### src/rtl/instr_encoder_if.sv
// Loader-side bundle/handshake and instruction-RAM write bus for instr_encoder.
// A bundle transfers on a rising edge where in_valid && in_ready; in_valid and fields must hold until then.
interface instr_encoder_if #(
   parameter int ADDR_W = 8
);
   logic              start;
   logic              in_valid;
   logic              in_ready;
   logic [2:0]        opcode;
   logic [1:0]        op;
   logic [2:0]        rn;
   logic [2:0]        rd;
   logic [1:0]        shift;
   logic [2:0]        rm;
   logic [7:0]        imm8;
   logic [4:0]        imm5;
   logic              last;
   logic              mem_write;
   logic [ADDR_W-1:0] mem_addr;
   logic [15:0]       mem_din;
   logic [ADDR_W:0]   count;
   logic              busy;
   logic              done;
   logic              full;
   logic              err;
   logic [1:0]        dbg_state;

   modport master (
      output start, in_valid, opcode, op, rn, rd, shift, rm, imm8, imm5, last,
      input  in_ready, mem_write, mem_addr, mem_din, count, busy, done, full, err, dbg_state
   );

   modport slave (
      input  start, in_valid, opcode, op, rn, rd, shift, rm, imm8, imm5, last,
      output in_ready, mem_write, mem_addr, mem_din, count, busy, done, full, err, dbg_state
   );
endinterface

### src/rtl/instr_encoder.sv
// Packs field bundles into 16-bit instruction words and writes them sequentially to instruction RAM.
// Optional macro ENCODER_ILLEGAL_CHECK_EN: reject opcode 000 with a one-cycle err pulse.
module instr_encoder #(
   parameter int          ADDR_W = 8,
   parameter int unsigned BASE   = 0
) (
   input  logic          clk,
   input  logic          reset,
   instr_encoder_if.slave bus
);
   typedef enum logic [1:0] {
      S_IDLE = 2'd0,
      S_LOAD = 2'd1,
      S_DONE = 2'd2
   } state_t;

   localparam logic [ADDR_W-1:0] LAST_ADDR = '1;
   localparam logic [ADDR_W-1:0] BASE_ADDR = ADDR_W'(BASE);

   state_t            r_state;
   logic [ADDR_W-1:0] r_ptr;
   logic [ADDR_W:0]   r_count;
   logic              r_full;
   logic              r_mem_write;
   logic [ADDR_W-1:0] r_mem_addr;
   logic [15:0]       r_mem_din;
   logic [15:0]       w_enc;
   logic              w_legal;

   always_comb begin
      w_enc = {bus.opcode, bus.op, bus.rn, bus.rd, bus.shift, bus.rm};
      case (bus.opcode)
         3'b110: begin
            if (bus.op[1]) w_enc = {bus.opcode, bus.op, bus.rn, bus.imm8};
            else           w_enc = {bus.opcode, bus.op, 3'b000, bus.rd, bus.shift, bus.rm};
         end
         3'b001, 3'b010: w_enc = {bus.opcode, bus.op, bus.rn, bus.imm8};
         3'b011, 3'b100: w_enc = {bus.opcode, bus.op, bus.rn, bus.rd, bus.imm5};
         3'b111:         w_enc = {bus.opcode, bus.op, 11'b0};
         default:        w_enc = {bus.opcode, bus.op, bus.rn, bus.rd, bus.shift, bus.rm};
      endcase
   end

`ifdef ENCODER_ILLEGAL_CHECK_EN
   logic r_err;
   assign w_legal = (bus.opcode != 3'b000);
   assign bus.err = r_err;
`else
   assign w_legal = 1'b1;
   assign bus.err = 1'b0;
`endif

   always_ff @(posedge clk) begin
      if (reset) begin
         r_state     <= S_IDLE;
         r_ptr       <= '0;
         r_count     <= '0;
         r_full      <= 1'b0;
         r_mem_write <= 1'b0;
         r_mem_addr  <= '0;
         r_mem_din   <= '0;
`ifdef ENCODER_ILLEGAL_CHECK_EN
         r_err       <= 1'b0;
`endif
      end else begin
         r_mem_write <= 1'b0;
`ifdef ENCODER_ILLEGAL_CHECK_EN
         r_err       <= 1'b0;
`endif
         case (r_state)
            S_IDLE, S_DONE: begin
               if (bus.start) begin
                  r_state <= S_LOAD;
                  r_ptr   <= BASE_ADDR;
                  r_count <= '0;
                  r_full  <= 1'b0;
               end
            end
            S_LOAD: begin
               if (bus.in_valid) begin
                  if (w_legal) begin
                     r_mem_write <= 1'b1;
                     r_mem_addr  <= r_ptr;
                     r_mem_din   <= w_enc;
                     r_count     <= r_count + (ADDR_W+1)'(1);
                     // The top address ends the session; the pointer saturates instead of wrapping.
                     if (r_ptr == LAST_ADDR) begin
                        r_full  <= 1'b1;
                        r_state <= S_DONE;
                     end else begin
                        r_ptr <= r_ptr + ADDR_W'(1);
                     end
                  end
`ifdef ENCODER_ILLEGAL_CHECK_EN
                  else begin
                     r_err <= 1'b1;
                  end
`endif
                  if (bus.last) r_state <= S_DONE;
               end
            end
            default: r_state <= S_IDLE;
         endcase
      end
   end

   assign bus.in_ready  = (r_state == S_LOAD);
   assign bus.busy      = (r_state == S_LOAD);
   assign bus.done      = (r_state == S_DONE);
   assign bus.full      = r_full;
   assign bus.count     = r_count;
   assign bus.mem_write = r_mem_write;
   assign bus.mem_addr  = r_mem_addr;
   assign bus.mem_din   = r_mem_din;
   assign bus.dbg_state = r_state;
endmodule

### src/flat_wrapper.sv
// flat-port wrapper written by rule: the top's interface ports become plain ports
module instr_encoder_flat 
#(
   parameter int          ADDR_W = 8,
   parameter int unsigned BASE   = 0
)
  (clk, reset, bus_start, bus_in_valid, bus_opcode, bus_op, bus_rn, bus_rd, bus_shift, bus_rm, bus_imm8, bus_imm5, bus_last, bus_in_ready, bus_mem_write, bus_mem_addr, bus_mem_din, bus_count, bus_busy, bus_done, bus_full, bus_err, bus_dbg_state);
  instr_encoder_if #(.ADDR_W(ADDR_W)) bus_i ();
  input  logic clk;
  input  logic reset;
  input wire logic [$bits(bus_i.start)-1:0] bus_start;
  input wire logic [$bits(bus_i.in_valid)-1:0] bus_in_valid;
  input wire logic [$bits(bus_i.opcode)-1:0] bus_opcode;
  input wire logic [$bits(bus_i.op)-1:0] bus_op;
  input wire logic [$bits(bus_i.rn)-1:0] bus_rn;
  input wire logic [$bits(bus_i.rd)-1:0] bus_rd;
  input wire logic [$bits(bus_i.shift)-1:0] bus_shift;
  input wire logic [$bits(bus_i.rm)-1:0] bus_rm;
  input wire logic [$bits(bus_i.imm8)-1:0] bus_imm8;
  input wire logic [$bits(bus_i.imm5)-1:0] bus_imm5;
  input wire logic [$bits(bus_i.last)-1:0] bus_last;
  output wire logic [$bits(bus_i.in_ready)-1:0] bus_in_ready;
  output wire logic [$bits(bus_i.mem_write)-1:0] bus_mem_write;
  output wire logic [$bits(bus_i.mem_addr)-1:0] bus_mem_addr;
  output wire logic [$bits(bus_i.mem_din)-1:0] bus_mem_din;
  output wire logic [$bits(bus_i.count)-1:0] bus_count;
  output wire logic [$bits(bus_i.busy)-1:0] bus_busy;
  output wire logic [$bits(bus_i.done)-1:0] bus_done;
  output wire logic [$bits(bus_i.full)-1:0] bus_full;
  output wire logic [$bits(bus_i.err)-1:0] bus_err;
  output wire logic [$bits(bus_i.dbg_state)-1:0] bus_dbg_state;
  assign bus_i.start = bus_start;
  assign bus_i.in_valid = bus_in_valid;
  assign bus_i.opcode = bus_opcode;
  assign bus_i.op = bus_op;
  assign bus_i.rn = bus_rn;
  assign bus_i.rd = bus_rd;
  assign bus_i.shift = bus_shift;
  assign bus_i.rm = bus_rm;
  assign bus_i.imm8 = bus_imm8;
  assign bus_i.imm5 = bus_imm5;
  assign bus_i.last = bus_last;
  assign bus_in_ready = bus_i.in_ready;
  assign bus_mem_write = bus_i.mem_write;
  assign bus_mem_addr = bus_i.mem_addr;
  assign bus_mem_din = bus_i.mem_din;
  assign bus_count = bus_i.count;
  assign bus_busy = bus_i.busy;
  assign bus_done = bus_i.done;
  assign bus_full = bus_i.full;
  assign bus_err = bus_i.err;
  assign bus_dbg_state = bus_i.dbg_state;
  instr_encoder #(.ADDR_W(ADDR_W), .BASE(BASE)) u_core (.clk(clk), .reset(reset), .bus(bus_i));
endmodule
### config.mk
export PLATFORM = ihp-sg13g2
export DESIGN_NAME = instr_encoder_flat
export DESIGN_NICKNAME = d
export VERILOG_FILES = /design/src/rtl/instr_encoder_if.sv /design/src/rtl/instr_encoder.sv /design/src/flat_wrapper.sv
export SDC_FILE = /design/constraint.sdc
export NUM_CORES = 1
export LEC_CHECK = 0
export BUFFER_PORTS_ARGS = -buffer_cell sg13g2_buf_2
export CAP_MARGIN = 20
export CORE_MARGIN = 20
export CORE_UTILIZATION = 55
export CTS_CLUSTER_SIZE = 5
export DETAILED_ROUTE_END_ITERATION = 6
export HOLD_SLACK_MARGIN = 0.03
export PLACE_DENSITY = 0.86
export SYNTH_ARGS = -nofsm -noshare
export SYNTH_HDL_FRONTEND = slang
export SYNTH_SLANG_ARGS = --single-unit
### constraint.sdc
create_clock -name clk -period 2.2 [get_ports clk]
set_clock_uncertainty 0.1 [all_clocks]
set_input_delay 0.22 -clock clk [delete_from_list [all_inputs] [get_ports clk]]
set_output_delay 0.22 -clock clk [all_outputs]
set_load 0.1 [all_outputs]
* After elaboration in Yosys (flattened, before gate mapping)
Index checks and enable logic that the tools add are counted.
** Cells by class
- Eq/ne operators :: 14
- Bitwise operators :: 1
- Mux-type cells :: 19
- Add/subtract/negate cells :: 2
- Reductions and logical operators :: 11
** Operators with widths (count)
- 13-bit case mux with 4 select lines :: 1
- 8-bit 2-to-1 mux :: 3
- 9-bit 2-to-1 mux :: 2
- 9-bit case mux with 2 select lines :: 1
- 8-bit case mux with 2 select lines :: 1
- 13-bit 2-to-1 mux :: 1
- 9-bit by 1-bit adder with 9-bit output, second input constant :: 1
- 3-bit equality test, second input constant :: 3
- 8-bit by 1-bit adder with 8-bit output, second input constant :: 1
- 8-bit equality test, second input constant :: 1
- 2-bit 2-to-1 mux :: 4
- 4-bit AND reduction :: 2
- 2-bit OR reduction :: 4
- 3-bit by 2-bit equality test with 1-bit output, second input constant :: 2
- 2-bit inequality test, second input constant :: 3
- 3-bit AND reduction :: 2
- 1-bit 2-to-1 mux :: 4
- 2-bit case mux with 2 select lines :: 1
- 3-bit by 1-bit equality test with 1-bit output, second input constant :: 1
- 3-bit by 2-bit inequality test with 1-bit output, second input constant :: 1
- 2-bit by 1-bit equality test with 1-bit output, second input constant :: 1
- 2-bit equality test, second input constant :: 1
- 2-bit zero test :: 1
- 2-bit by 1-bit inequality test with 1-bit output, second input constant :: 1
- other kinds (4) :: 4
** Word-level totals
- Flip-flop bits (word level) :: 45
- Logic and storage cells :: 54
- Bits of input ports :: 34
- Output and inout port bits :: 41

* Logic depth before layout (Yosys ltp)
Gate-level depths: netlist (run 1).
- Word-level depth :: 5
- Mapped depth :: 7
- Gate-level depth less buffers :: 6

* Worst setup path after synthesis (run 1)
No wires, ideal clock.
- Kind :: reg2reg
- Start point :: register u_core.r_state[1], in the netlist u_core.bus.dbg_state[1]
- End point :: register u_core.r_state[1], in the netlist u_core.bus.dbg_state[1]
- Buffers on the path :: 0
- Cell stages (with the launch flop) :: 4
- Required time :: 1.973 ns
- Arrival :: 1.483 ns
- Clock period less this slack :: 1.710 ns
- Setup slack :: 0.490 ns
- Setup time :: 0.127 ns
- Cells stage by stage :: dfrbpq_1 -> nor2b_1 -> a22oi_1 -> nor2_1
** On the way
- Cells in the longest elaborated chain, start to end :: 4
- Elaborated cells on any way between the ends :: 9
- Those cells by class :: eq/ne: 5; mux: 1; reduce/logical: 3
** Ends and longest elaborated chain
- start, declared :: line instr_encoder.sv:20 : state_t r_state;
- start signal, assigned :: line instr_encoder.sv:55 : r_state <= S_IDLE;
- start signal, assigned :: line instr_encoder.sv:73 : r_state <= S_LOAD;
- start signal, assigned :: line instr_encoder.sv:89 : r_state <= S_DONE;
- 2-bit equality test (*)
- via bus_done :: line flat_wrapper.sv:28 : output wire logic [$bits(bus_i.done)-1:0] bus_done;
- 2-bit OR reduction (*) :: line instr_encoder.sv:70 : case (r_state)
- 2-bit inequality test (no source line)
- 3-bit AND reduction (no source line)
Mark *: on every way through the listed nets, which the timed path passes. The rest lies on a longest branch.
A chain may end at the register's enable or synchronous reset.

* Worst setup path in the final report (run 1)
- Start point :: register u_core.r_state[0], in the netlist u_core.bus.dbg_state[0]
- End point :: register u_core.r_mem_din[12], in the netlist u_core.bus.mem_din[12]
** On the way
- Cells in the longest elaborated chain, start to end :: 2
** Ends and longest elaborated chain
- 2-bit by 1-bit equality test with 1-bit output :: line instr_encoder.sv:70
- 2-bit AND reduction (no source line)
- end signal, assigned :: line instr_encoder.sv:84 : r_mem_din <= w_enc;
- end, declared :: line instr_encoder.sv:26 : logic [15:0] r_mem_din;
No other way between the ends.

==> flow_summary.yaml, run 1 <==
run_status:
  outcome: "complete, no violations"
global_routing:
  grt_pass1_vias: 2079
  grt_start_max_net_pins: 9
  antenna_violations_before_repair: 0
  globalRouteOverflowTotal: 0
  grt_usage_pct: 7.54
  global_route_wire_length_before_repair_um: 13300
drt:
  route.vias.total: 2020
  avgViaCountPerCell: 5.43
  detail_route.drc_violations: 0
  highest_signal_layer: "Metal4"
  wl_metal4_um: 140
  drt-metal2-wl_um: 4450
  metal3WireLength_um: 3910
  number_of_violations_reported_at_the_end_of_detailed_routing_iteration_0: 74
  pre_antenna_drt_iters: 4
  drt_wl_total_um: 8500
  wire_per_inst_um: 22.9
  ant_nets: 0
worst_setup_path:
  setup_cp_type: "register to register"
  data_required_critical_path_ns: 2.21
  slowest_delay_ns: 0.23
  timing.critical_path.mode_cell: "sg13g2_buf_1"
  critical_path.cell_chain: "nand2b_1 -> inv_2 -> and2_1 -> buf_1 -> buf_1 -> nand2_1 -> a21oi_1"
  crit_path_max_fanout: 7
  timing.critical_path.arrival_ns: 1.46
  critical-path-slowest-cell: "sg13g2_dfrbpq_1"
  end_kind: "register"
  critical_path.startpoint_type: "register"
logic_synthesis:
  yosysWarningCount: 1
  ys_types: 31
  dominantRegCellSynth: "sg13g2_dfrbpq_1"
  synth_area_mm2: 0.00405
  synth_area_per_cell_um2: 16.5
  synth.ff_latch_count: 45
  synth_cells: 245
  yosysSeqAreaShare_pct: 54.4
clock_tree:
  clock_sinks: 45
  post-cts-setup-buffer-count: 0
  cts_hold_repair.buffers: 0
  cts.path.max_buffers: 2
  cts.htree.levels: 3
  path_clk_slew_ns: 0.05
  tritoncts: "done"
  clock_tree.root_cell: "sg13g2_buf_4"
  post_cts.resized_instances: 0
  insertion_delay_ns: 0.23
  cts_inserted_buffers: 9
worst_hold_path:
  type_of_the_worst_min_delay_path: "input pin to register"
die:
  chipHeight_um: 126
  fp.coreArea_mm2: 0.00678
  floorplan.die_area_mm2: 0.0158
  dieWidth_um: 126
  io-pin-count: 75
  tap-cell-count: 0
  starting_density_of_the_core_pct: 59.7
  row_cnt: 21
power_and_ir_drop:
  power_frac_seq_pct: 68.1
  power_per_cell_area_mw_per_mm2: 325
  ir_drop_mv: 4.16
  power.combinational.fraction_pct: 11.6
  power.share.switching_pct: 20.1
  leakage_power_of_the_design_nw: 127
  internal_power_mw: 1.33
  net-switching-power_uw: 335
  clkPwrFrac_pct: 20.3
timing:
  slew_headroom_pct: 86.6
  tightest_slew_ns: 0.335
  final.setup.tns_ns: 0
  setup_ws_ns: 0.746
  timing_hold_violations_final: 0
  drv_fanout: 0
  max_freq_mhz: 688
  fin_crit_sh_pct: 66.1
  final_period_minus_worst_setup_slack_ns: 1.45
  grt_setup_unrepaired: "false"
  max_slew_violation_count: 0
  finalSetupViolations: 0
run:
  maxCapViolations: 0
final_layout:
  flow.area_growth_from_synthesis_pct: 26.7
  multi_input_area_mm2: 0.00163
  n_fill_cell: 312
  layout.cells.most_common: "sg13g2_buf_2"
  highest_count_cells_in_the_layout_ignoring_fill_and_taps: "sg13g2_buf_2 (73), sg13g2_dfrbpq_1 (45), sg13g2_tiehi (45), sg13g2_nand2_1 (40)"
  regArea_mm2: 0.00220
  drive_above_1_share_pct: 23.7
  antennaDiodeCount: 0
  final_net_count: 405
placement:
  dp_worst_setup_slack_ns: 0.736
  place.port_buffers: 73
  gp_congestion: 0.560
  dp_hpwl_um: 7020
## state kept, by name, summed over array words and instances (netlist names)
register              count
u_core.bus.count          9
u_core.bus.dbg_state      2
u_core.bus.full           1
u_core.bus.mem_addr       8
u_core.bus.mem_din       16
u_core.bus.mem_write      1
u_core.r_ptr              8
## cell usage after synthesis, types with 3 or more instances
| library cell | instances | area (um2) |
|---|---|---|
| sg13g2_a22oi_1 | 5 | 54.2 |
| sg13g2_nor3_1 | 9 | 81.6 |
| sg13g2_nor2_1 | 27 | 196 |
| sg13g2_a21oi_1 | 27 | 245 |
| sg13g2_xor2_1 | 7 | 102 |
| sg13g2_nor2b_1 | 6 | 54.4 |
| sg13g2_buf_1 | 9 | 65.3 |
| sg13g2_nand3_1 | 6 | 54.4 |
| sg13g2_a21o_1 | 3 | 38.1 |
| sg13g2_dfrbpq_1 | 45 | 2200 |
| sg13g2_inv_1 | 11 | 59.9 |
| sg13g2_nand2_1 | 40 | 290 |
| sg13g2_and2_1 | 4 | 36.3 |
| sg13g2_o21ai_1 | 5 | 45.4 |
| sg13g2_nand4_1 | 3 | 32.7 |
| sg13g2_nand2b_1 | 5 | 45.4 |
| sg13g2_a221oi_1 | 14 | 203 |
## through the flow
| step | power (mW) | instances | hold slack [ns] | area [um2] | utilization (%) |
|---|---|---|---|---|---|
| CTS | 1.67 | 372 | 0.0500 | 5130 | 75.6 |
| finish | 1.67 | 372 | 0.0576 | 5130 | 75.6 |
| floorplan | 1.29 | 289 | 0.172 | 4370 | - |
| global placement | 1.34 | 360 | 0.172 | 4980 | 73.5 |
| detailed placement | 1.34 | 360 | 0.178 | 4980 | 73.5 |
| global route | 1.72 | 372 | 0.0518 | 5130 | 75.6 |
## layout make-up
type | instances | share of cell area (%)
repair buffers | 85 | 14.6
clock inverters | 3 | 0.318
tie cells | 46 | 6.51
flip-flops and latches | 45 | 43.0
clock buffers | 9 | 2.55
multi-input cells | 172 | 31.7
inverters | 12 | 1.31
## final timing paths
kind                           start                      to  slack, ns  cells past startpoint
max          u_core.bus.dbg_state[0]  u_core.bus.mem_din[12]       0.75                      7
min                        bus_op[0]  u_core.bus.mem_din[11]       0.06                      3
max reg2reg  u_core.bus.dbg_state[0]  u_core.bus.mem_din[12]       0.75                      7
min reg2reg          u_core.bus.full         u_core.bus.full       0.19                      2
## critical path, delay by kind of cell, from the launching register on
kind | cells | cell delay (ns)
compound gates | 1 | 0.08
simple gates | 3 | 0.45
buf+inv | 3 | 0.47
flops | 1 | 0.23
## power by group through the flow
stage                     combinational (mW)  sequential [mW]  clock (mW)
after floorplan                       0.0808             1.21           0
after global routing                   0.209             1.13       0.373
after CTS                              0.193             1.13       0.344
after detailed placement               0.192             1.15           0
after global placement                 0.189             1.15           0
final                                  0.194             1.13       0.338
## cells by family after synthesis
kind of cell,synth area share [%]
AND/OR/NAND/NOR,21.7
AO/OA/AOI/OAI,15.2
flip-flops,54.4
buffers and inverters,5.02
XOR/XNOR,2.87
other,0.358
multiplexers,0.448
## routing by layer
| metal | up-vias | track usage, % |
|---|---|---|
| Metal1 | 1081 | - |
| Metal2 | 905 | 19.0 |
| Metal3 | 34 | 12.1 |
| Metal4 | 0 | 0 |
| Metal5 | - | 0 |
No activity file was read; power rests on OpenSTA's default activity.
==> run 2: changes to the inputs <==
--- a/config.mk
+++ b/config.mk
@@ -5,14 +5,15 @@
 export SDC_FILE = /design/constraint.sdc
 export NUM_CORES = 1
 export LEC_CHECK = 0
+export ABC_AREA = 1
 export BUFFER_PORTS_ARGS = -buffer_cell sg13g2_buf_2
 export CAP_MARGIN = 20
 export CORE_MARGIN = 20
-export CORE_UTILIZATION = 55
+export CORE_UTILIZATION = 47
 export CTS_CLUSTER_SIZE = 5
 export DETAILED_ROUTE_END_ITERATION = 6
 export HOLD_SLACK_MARGIN = 0.03
-export PLACE_DENSITY = 0.86
+export PLACE_DENSITY = 0.77
 export SYNTH_ARGS = -nofsm -noshare
 export SYNTH_HDL_FRONTEND = slang
 export SYNTH_SLANG_ARGS = --single-unit
==> constraint.sdc (replaced) <==
create_clock -name clk -period 1.2 [get_ports clk]
set_clock_uncertainty 0.1 [all_clocks]
set_input_delay 0.12 -clock clk [delete_from_list [all_inputs] [get_ports clk]]
set_output_delay 0.12 -clock clk [all_outputs]
set_load 0.1 [all_outputs]
==> run 2 against run 1 <==
Net effect:
- setup slack got worse by 0.72 ns
- global-route usage shrank 0.34 points
- synthesized area increased by 2.4%
==> flow_summary.yaml, run 2 <==
logic_synthesis:
  synth.most_common_cell: "sg13g2_dfrbpq_1"
  yosysWarningCount: 1
  netlist.area_leader.share_pct: 53.2
  dominantRegCellSynth: "sg13g2_dfrbpq_1"
  ys_types: 20
  yosysSeqAreaShare_pct: 53.2
  synth_area_per_cell_um2: 14.6
  synth.ff_latch_count: 45
  synth.top_cells.by_count: "sg13g2_dfrbpq_1 (45), sg13g2_nor2_1 (35), sg13g2_a21oi_1 (33), sg13g2_nand2_1 (33), sg13g2_inv_1 (32)"
  synth_cells: 284
  yosys-top-cells-area: "sg13g2_dfrbpq_1 (53%), sg13g2_a21oi_1 (7.2%), sg13g2_nor2_1 (6.1%)"
  synth_area_mm2: 0.00415
  post-synth-top-area-cell: "sg13g2_dfrbpq_1"
drt:
  drt_wl_total_um: 9420
  route.vias.total: 2344
  pre_antenna_drt_iters: 4
  number_of_violations_reported_at_the_end_of_detailed_routing_iteration_0: 106
  avgViaCountPerCell: 5.13
  detail_route.drc_violations: 0
  wire_per_inst_um: 20.6
  ant_nets: 0
final_layout:
  layout.cells.non_filler: 457
  final_net_count: 486
  antennaDiodeCount: 0
  highest_count_cells_in_the_layout_ignoring_fill_and_taps: "sg13g2_buf_2 (81), sg13g2_tiehi (45), sg13g2_dfrbpq_1 (38), sg13g2_nor2_1 (34)"
  flow.area_growth_from_synthesis_pct: 41.1
  largest_reg_flops: 16
  final_core_utilization_pct: 68.9
  drive_above_1_share_pct: 26.0
  layout.cells.most_common: "sg13g2_buf_2"
timing:
  final.setup.tns_ns: 0
  tightest_slew_ns: 0.266
  fin_crit_sh_pct: 98.2
  max_freq_mhz: 848
  max_slew_violation_count: 0
  drv_fanout: 0
  timing_hold_violations_final: 0
  finalSetupViolations: 0
  grt_setup_unrepaired: "true"
  final_period_minus_worst_setup_slack_ns: 1.18
  slew_headroom_pct: 89.4
power_and_ir_drop:
  leakage_power_of_the_design_nw: 198
  power_per_cell_area_mw_per_mm2: 585
  ir_drop_mv: 5.59
worst_hold_path:
  type_of_the_worst_min_delay_path: "input pin to register"
clock_tree:
  cts.path.max_buffers: 2
  tritoncts: "done"
  path_clk_slew_ns: 0.05
  clock_tree.root_cell: "sg13g2_buf_4"
  insertion_delay_ns: 0.23
  cts_inserted_buffers: 9
  clock_sinks: 45
  cts.htree.levels: 3
die:
  tap-cell-count: 0
  row_cnt: 24
  chipHeight_um: 134
  starting_density_of_the_core_pct: 48.8
  io-pin-count: 75
  dieWidth_um: 134
  fp.coreArea_mm2: 0.00849
  floorplan.die_area_mm2: 0.0179
run_status:
  outcome: "complete, no violations"
global_routing:
  grt_start_max_net_pins: 9
  globalRouteOverflowTotal: 0
  global_route_wire_length_before_repair_um: 14200
  antenna_violations_before_repair: 0
  grt_usage_pct: 7.20
  grt_pass1_vias: 2286
worst_setup_path:
  timing.critical_path.max_delay_family: "simple AND/OR/NAND/NOR gates"
  timing.critical_path.arrival_ns: 1.19
  critical_path_buf_inv_count: 1
  critical-path-slowest-cell: "sg13g2_dfrbpq_2"
  critical_path.startpoint_type: "register"
  slowest_delay_ns: 0.20
  critical_path.cell_chain: "nand2_2 -> nor3_2 -> nand3_1 -> nor2b_2 -> nand3_1 -> buf_2 -> nand2_2 -> nand2_2 -> a21oi_2"
  crit_path_max_fanout: 6
  timing.critical_path.mode_cell: "sg13g2_nand2_2"
  data_required_critical_path_ns: 1.21
  end_kind: "register"
  setup_cp_type: "register to register"
placement:
  dp_cells: 412
  gp_congestion: 0.515
  place.port_buffers: 73
  dp_hpwl_um: 7140
run:
  maxCapViolations: 0
[run 2: changes by cell type after synthesis, sizes merged, moves of 5 or more]
cell / change
nor3: +10
inv: +20
nor2b: +11
o21ai: +20
xor2: -7
nand3: +5
a221oi: -14
nor2: +8
[run 2: cell type report]
class / instances / area [um2]
clock buffer: 13 / 160
tie: 46 / 334
multi-input combinational: 193 / 1700
clock inverter: 3 / 16.3
inverter: 32 / 181
fill: 421 / 2640
sequential: 45 / 2220
timing repair buffer: 125 / 1240
[run 2: metrics by stage]
step           cell area [um2]  power, mW  hold slack, ns  worst slack (ns)
2_1_floorplan             4480       2.57          0.0727            -0.369
3_3_place_gp              5220       2.71           0.174            0.0351
3_5_place_dp              5220       2.72           0.179           -0.0377
4_1_cts                   5750       3.42          0.0383          -0.00926
5_1_grt                   5850       3.53          0.0532           -0.0588
6_report                  5850       3.42          0.0525            0.0212
[run 2: worst register-to-register path, stage delays in order (launching register included)]
cell	delay, ns
sg13g2_dfrbpq_2	0.20
sg13g2_nand2_2	0.06
sg13g2_nor3_2	0.10
sg13g2_nand3_1	0.12
sg13g2_nor2b_2	0.09
sg13g2_nand3_1	0.09
sg13g2_buf_2	0.12
sg13g2_nand2_2	0.08
sg13g2_nand2_2	0.06
sg13g2_a21oi_2	0.06
[run 2: final timing paths]
path / slack, ns / to / startpoint / cells after the start
min reg2reg: 0.19 / u_core.bus.mem_din[11] / u_core.bus.mem_din[11] / 2
min: 0.05 / u_core.bus.mem_din[5] / bus_imm8[5] / 4
max: 0.02 / u_core.r_ptr[5] / u_core.r_ptr[0] / 9
max reg2reg: 0.02 / u_core.r_ptr[5] / u_core.r_ptr[0] / 9
[run 2: cell families (layout without fill, tap and decap cells)]
| group | Yosys count | count (layout) | synth area share (%) |
|---|---|---|---|
| flops | 45 | 45 | 53.2 |
| compound gates | 63 | 63 | 14.0 |
| simple gates | 130 | 130 | 26.2 |
| other cells | 2 | 46 | 0.350 |
| buf+inv | 44 | 173 | 6.30 |
[run 2: what timing repair did]
item                                    in CTS  in global routing
hold buffers                                18                  0
pin swaps                                    1                  2
setup buffers                                6                  5
gates cloned                                 0                  0
endpoints found under the setup margin       9                 35
gates resized for setup                      4                 20
hold endpoints to repair                    20                  0
[run 2: where the power goes]
group,switching (mW),total (mW),internal (mW)
Sequential,0.0242,2.14,2.11
Combinational,0.432,0.620,0.187
Clock,0.346,0.667,0.321
Total,0.803,3.42,2.62
[run 2: routing by layer]
layer	vias up	global-route usage [%]	wire length [um]
Metal1	1255	-	-
Metal2	1027	19.7	5260
Metal3	62	10.1	3740
Metal4	0	0.214	416
Metal5	-	0	0
==> run 3: changes to the inputs <==
--- a/config.mk
+++ b/config.mk
@@ -14,6 +14,7 @@
 export DETAILED_ROUTE_END_ITERATION = 6
 export HOLD_SLACK_MARGIN = 0.03
 export PLACE_DENSITY = 0.77
+export RECOVER_POWER = 50
 export SYNTH_ARGS = -nofsm -noshare
 export SYNTH_HDL_FRONTEND = slang
 export SYNTH_SLANG_ARGS = --single-unit
==> constraint.sdc (replaced) <==
create_clock -name clk -period 1.2 [get_ports clk]
set_clock_uncertainty 0.1 [all_clocks]
set_input_delay 0.06 -clock clk [delete_from_list [all_inputs] [get_ports clk]]
set_output_delay 0.06 -clock clk [all_outputs]
set_load 0.1 [all_outputs]
==> run 3 against run 2 <==
Net effect:
- the flow now finishes with violations (setup timing)
- setup slack worse by 0.045 ns
- first-iteration DRC count up 21%
- maximum frequency down 3.7%
- clock power about the same
- core utilization up 2.5 points
- via count up 4.0%
- register-to-register slack worse by 0.05 ns
- global-route usage up 0.44 points
- critical path type unchanged
- highest routed layer unchanged
==> flow_summary.yaml, run 3 (synthesis results as in run 2) <==
worst_setup_path:
  end_kind: "register"
  reg2reg_setup_slack_ns: -0.02
  setup_cp_type: "register to register"
  critical_path.startpoint_type: "register"
  timing.critical_path.arrival_ns: 1.23
  data_required_critical_path_ns: 1.21
  crit_path_max_fanout: 6
global_routing:
  grt_usage_pct: 7.65
  antenna_violations_before_repair: 0
  globalRouteOverflowTotal: 0
  global_route_wire_length_before_repair_um: 15000
  grt_pass1_vias: 2372
  grt_start_max_net_pins: 9
power_and_ir_drop:
  leakage_power_of_the_design_nw: 184
  ir_drop_mv: 4.25
  power_per_cell_area_mw_per_mm2: 569
placement:
  dp_worst_setup_slack_ns: -0.00979
  dp_hpwl_um: 7310
  gp_congestion: 0.515
  dp_cells: 412
  post_dp_cell_area_mm2: 0.00522
  place.port_buffers: 73
drt:
  wl_metal4_um: 548
  avgViaCountPerCell: 5.20
  drt_wl_total_um: 10100
  pre_antenna_drt_iters: 4
  wire_per_inst_um: 21.6
  route.vias.total: 2438
  drt-metal2-wl_um: 5720
  ant_nets: 0
  detail_route.drc_violations: 0
  metal3WireLength_um: 3870
  number_of_violations_reported_at_the_end_of_detailed_routing_iteration_0: 128
final_layout:
  drive_above_1_share_pct: 21.1
  flow.area_growth_from_synthesis_pct: 46.3
  layout.cells.non_filler: 469
  final_cell_area_mm2: 0.00606
  n_fill_cell: 420
  highest_count_cells_in_the_layout_ignoring_fill_and_taps: "sg13g2_buf_1 (57), sg13g2_buf_2 (50), sg13g2_tiehi (45), sg13g2_dfrbpq_1 (38)"
  layout.cells.most_common: "sg13g2_buf_1"
  antennaDiodeCount: 0
  final_core_utilization_pct: 71.4
  multi_input_area_mm2: 0.00175
  regArea_mm2: 0.00222
  largest_reg_flops: 16
  final_net_count: 498
die:
  starting_density_of_the_core_pct: 48.8
  tap-cell-count: 0
  floorplan.die_area_mm2: 0.0179
  chipHeight_um: 134
  dieWidth_um: 134
  io-pin-count: 75
  fp.coreArea_mm2: 0.00849
  row_cnt: 24
timing:
  slew_headroom_pct: 82.1
  final_period_minus_worst_setup_slack_ns: 1.22
  max_freq_mhz: 817
  final.setup.tns_ns: -0.0464
  max_slew_violation_count: 0
  tightest_slew_ns: 0.448
  timing_hold_violations_final: 0
  fin_crit_sh_pct: 102
  drv_fanout: 0
  finalSetupViolations: 3
  setup_ws_ns: -0.0241
  grt_setup_unrepaired: "true"
clock_tree:
  cts.htree.levels: 3
  path_clk_slew_ns: 0.05
  tritoncts: "done"
  clock_tree.root_cell: "sg13g2_buf_4"
  cts.path.max_buffers: 2
  insertion_delay_ns: 0.23
  clock_sinks: 45
  cts_inserted_buffers: 9
run:
  maxCapViolations: 0
run_status:
  outcome: "complete, but fails checks"
  violations_in_the_final_reports: "setup timing"
worst_hold_path:
  type_of_the_worst_min_delay_path: "input pin to register"
run 3: changes by cell type in the layout (fill, tap and decap cells not counted), moves of 2 or more:
cell                  previous run  this run
sg13g2_nor2_2                    2         8
sg13g2_nand2_1                  28        26
sg13g2_a21oi_1                  31        28
sg13g2_inv_2                     4         2
sg13g2_a21oi_2                   2         5
sg13g2_dlygate4sd3_1            18        32
sg13g2_buf_2                    81        50
sg13g2_nor2_1                   34        28
sg13g2_nand2_2                   8        10
sg13g2_buf_1                    28        57
run 3: worst max-delay path: stages (launching register included):
cell	delay, ns
sg13g2_dfrbpq_2	0.20
sg13g2_nand2_2	0.06
sg13g2_nor3_2	0.12
sg13g2_nand3_1	0.14
sg13g2_nor2b_2	0.08
sg13g2_nand3_1	0.08
sg13g2_buf_2	0.12
sg13g2_nand2_2	0.08
sg13g2_nand2_2	0.07
sg13g2_a21oi_2	0.06
run 3: final timing paths:
path,to,start,cells after the start
worst max-delay path,u_core.r_ptr[0],u_core.r_ptr[0],9
worst min-delay path,u_core.bus.mem_din[0],bus_imm5[0],4
worst max register to register,u_core.r_ptr[0],u_core.r_ptr[0],9
worst min register to register,u_core.bus.mem_addr[4],u_core.bus.mem_addr[4],2
run 3: what timing repair did:
item	CTS	global route
pin swaps	4	10
setup buffers	4	5
gates cloned	0	0
hold endpoints to repair	23	3
gates resized for setup	3	31
hold buffers	28	4
setup endpoints to repair	7	36
run 3: area by class of cell:
class                   instances  area share (%)
flip-flops and latches         45            36.6
repair buffers                137            23.1
inverters                      32            3.02
tie cells                      46            5.51
clock buffers                  13            2.63
multi-input cells             193            28.9
clock inverters                 3           0.269
run 3: power by group:
part	switching, mW	internal (mW)	total, mW
Combinational	0.447	0.200	0.647
Clock	0.348	0.321	0.669
Sequential	0.0246	2.11	2.14
Total	0.819	2.63	3.45
run 3: per-layer routing:
metal,up-vias,share of wire (%),global-route usage (%)
Metal5,-,0,0
Metal4,0,5.4,0
Metal3,83,38,10.4
Metal2,1075,56,21.7
Metal1,1280,-,-
run 3: stage by stage:
stage               power, mW  hold slack, ns
floorplan                2.57          0.0127
global placement         2.71           0.132
detailed placement       2.72           0.134
CTS                      3.44          -0.104
global route             3.57          0.0468
finish                   3.45          0.0450
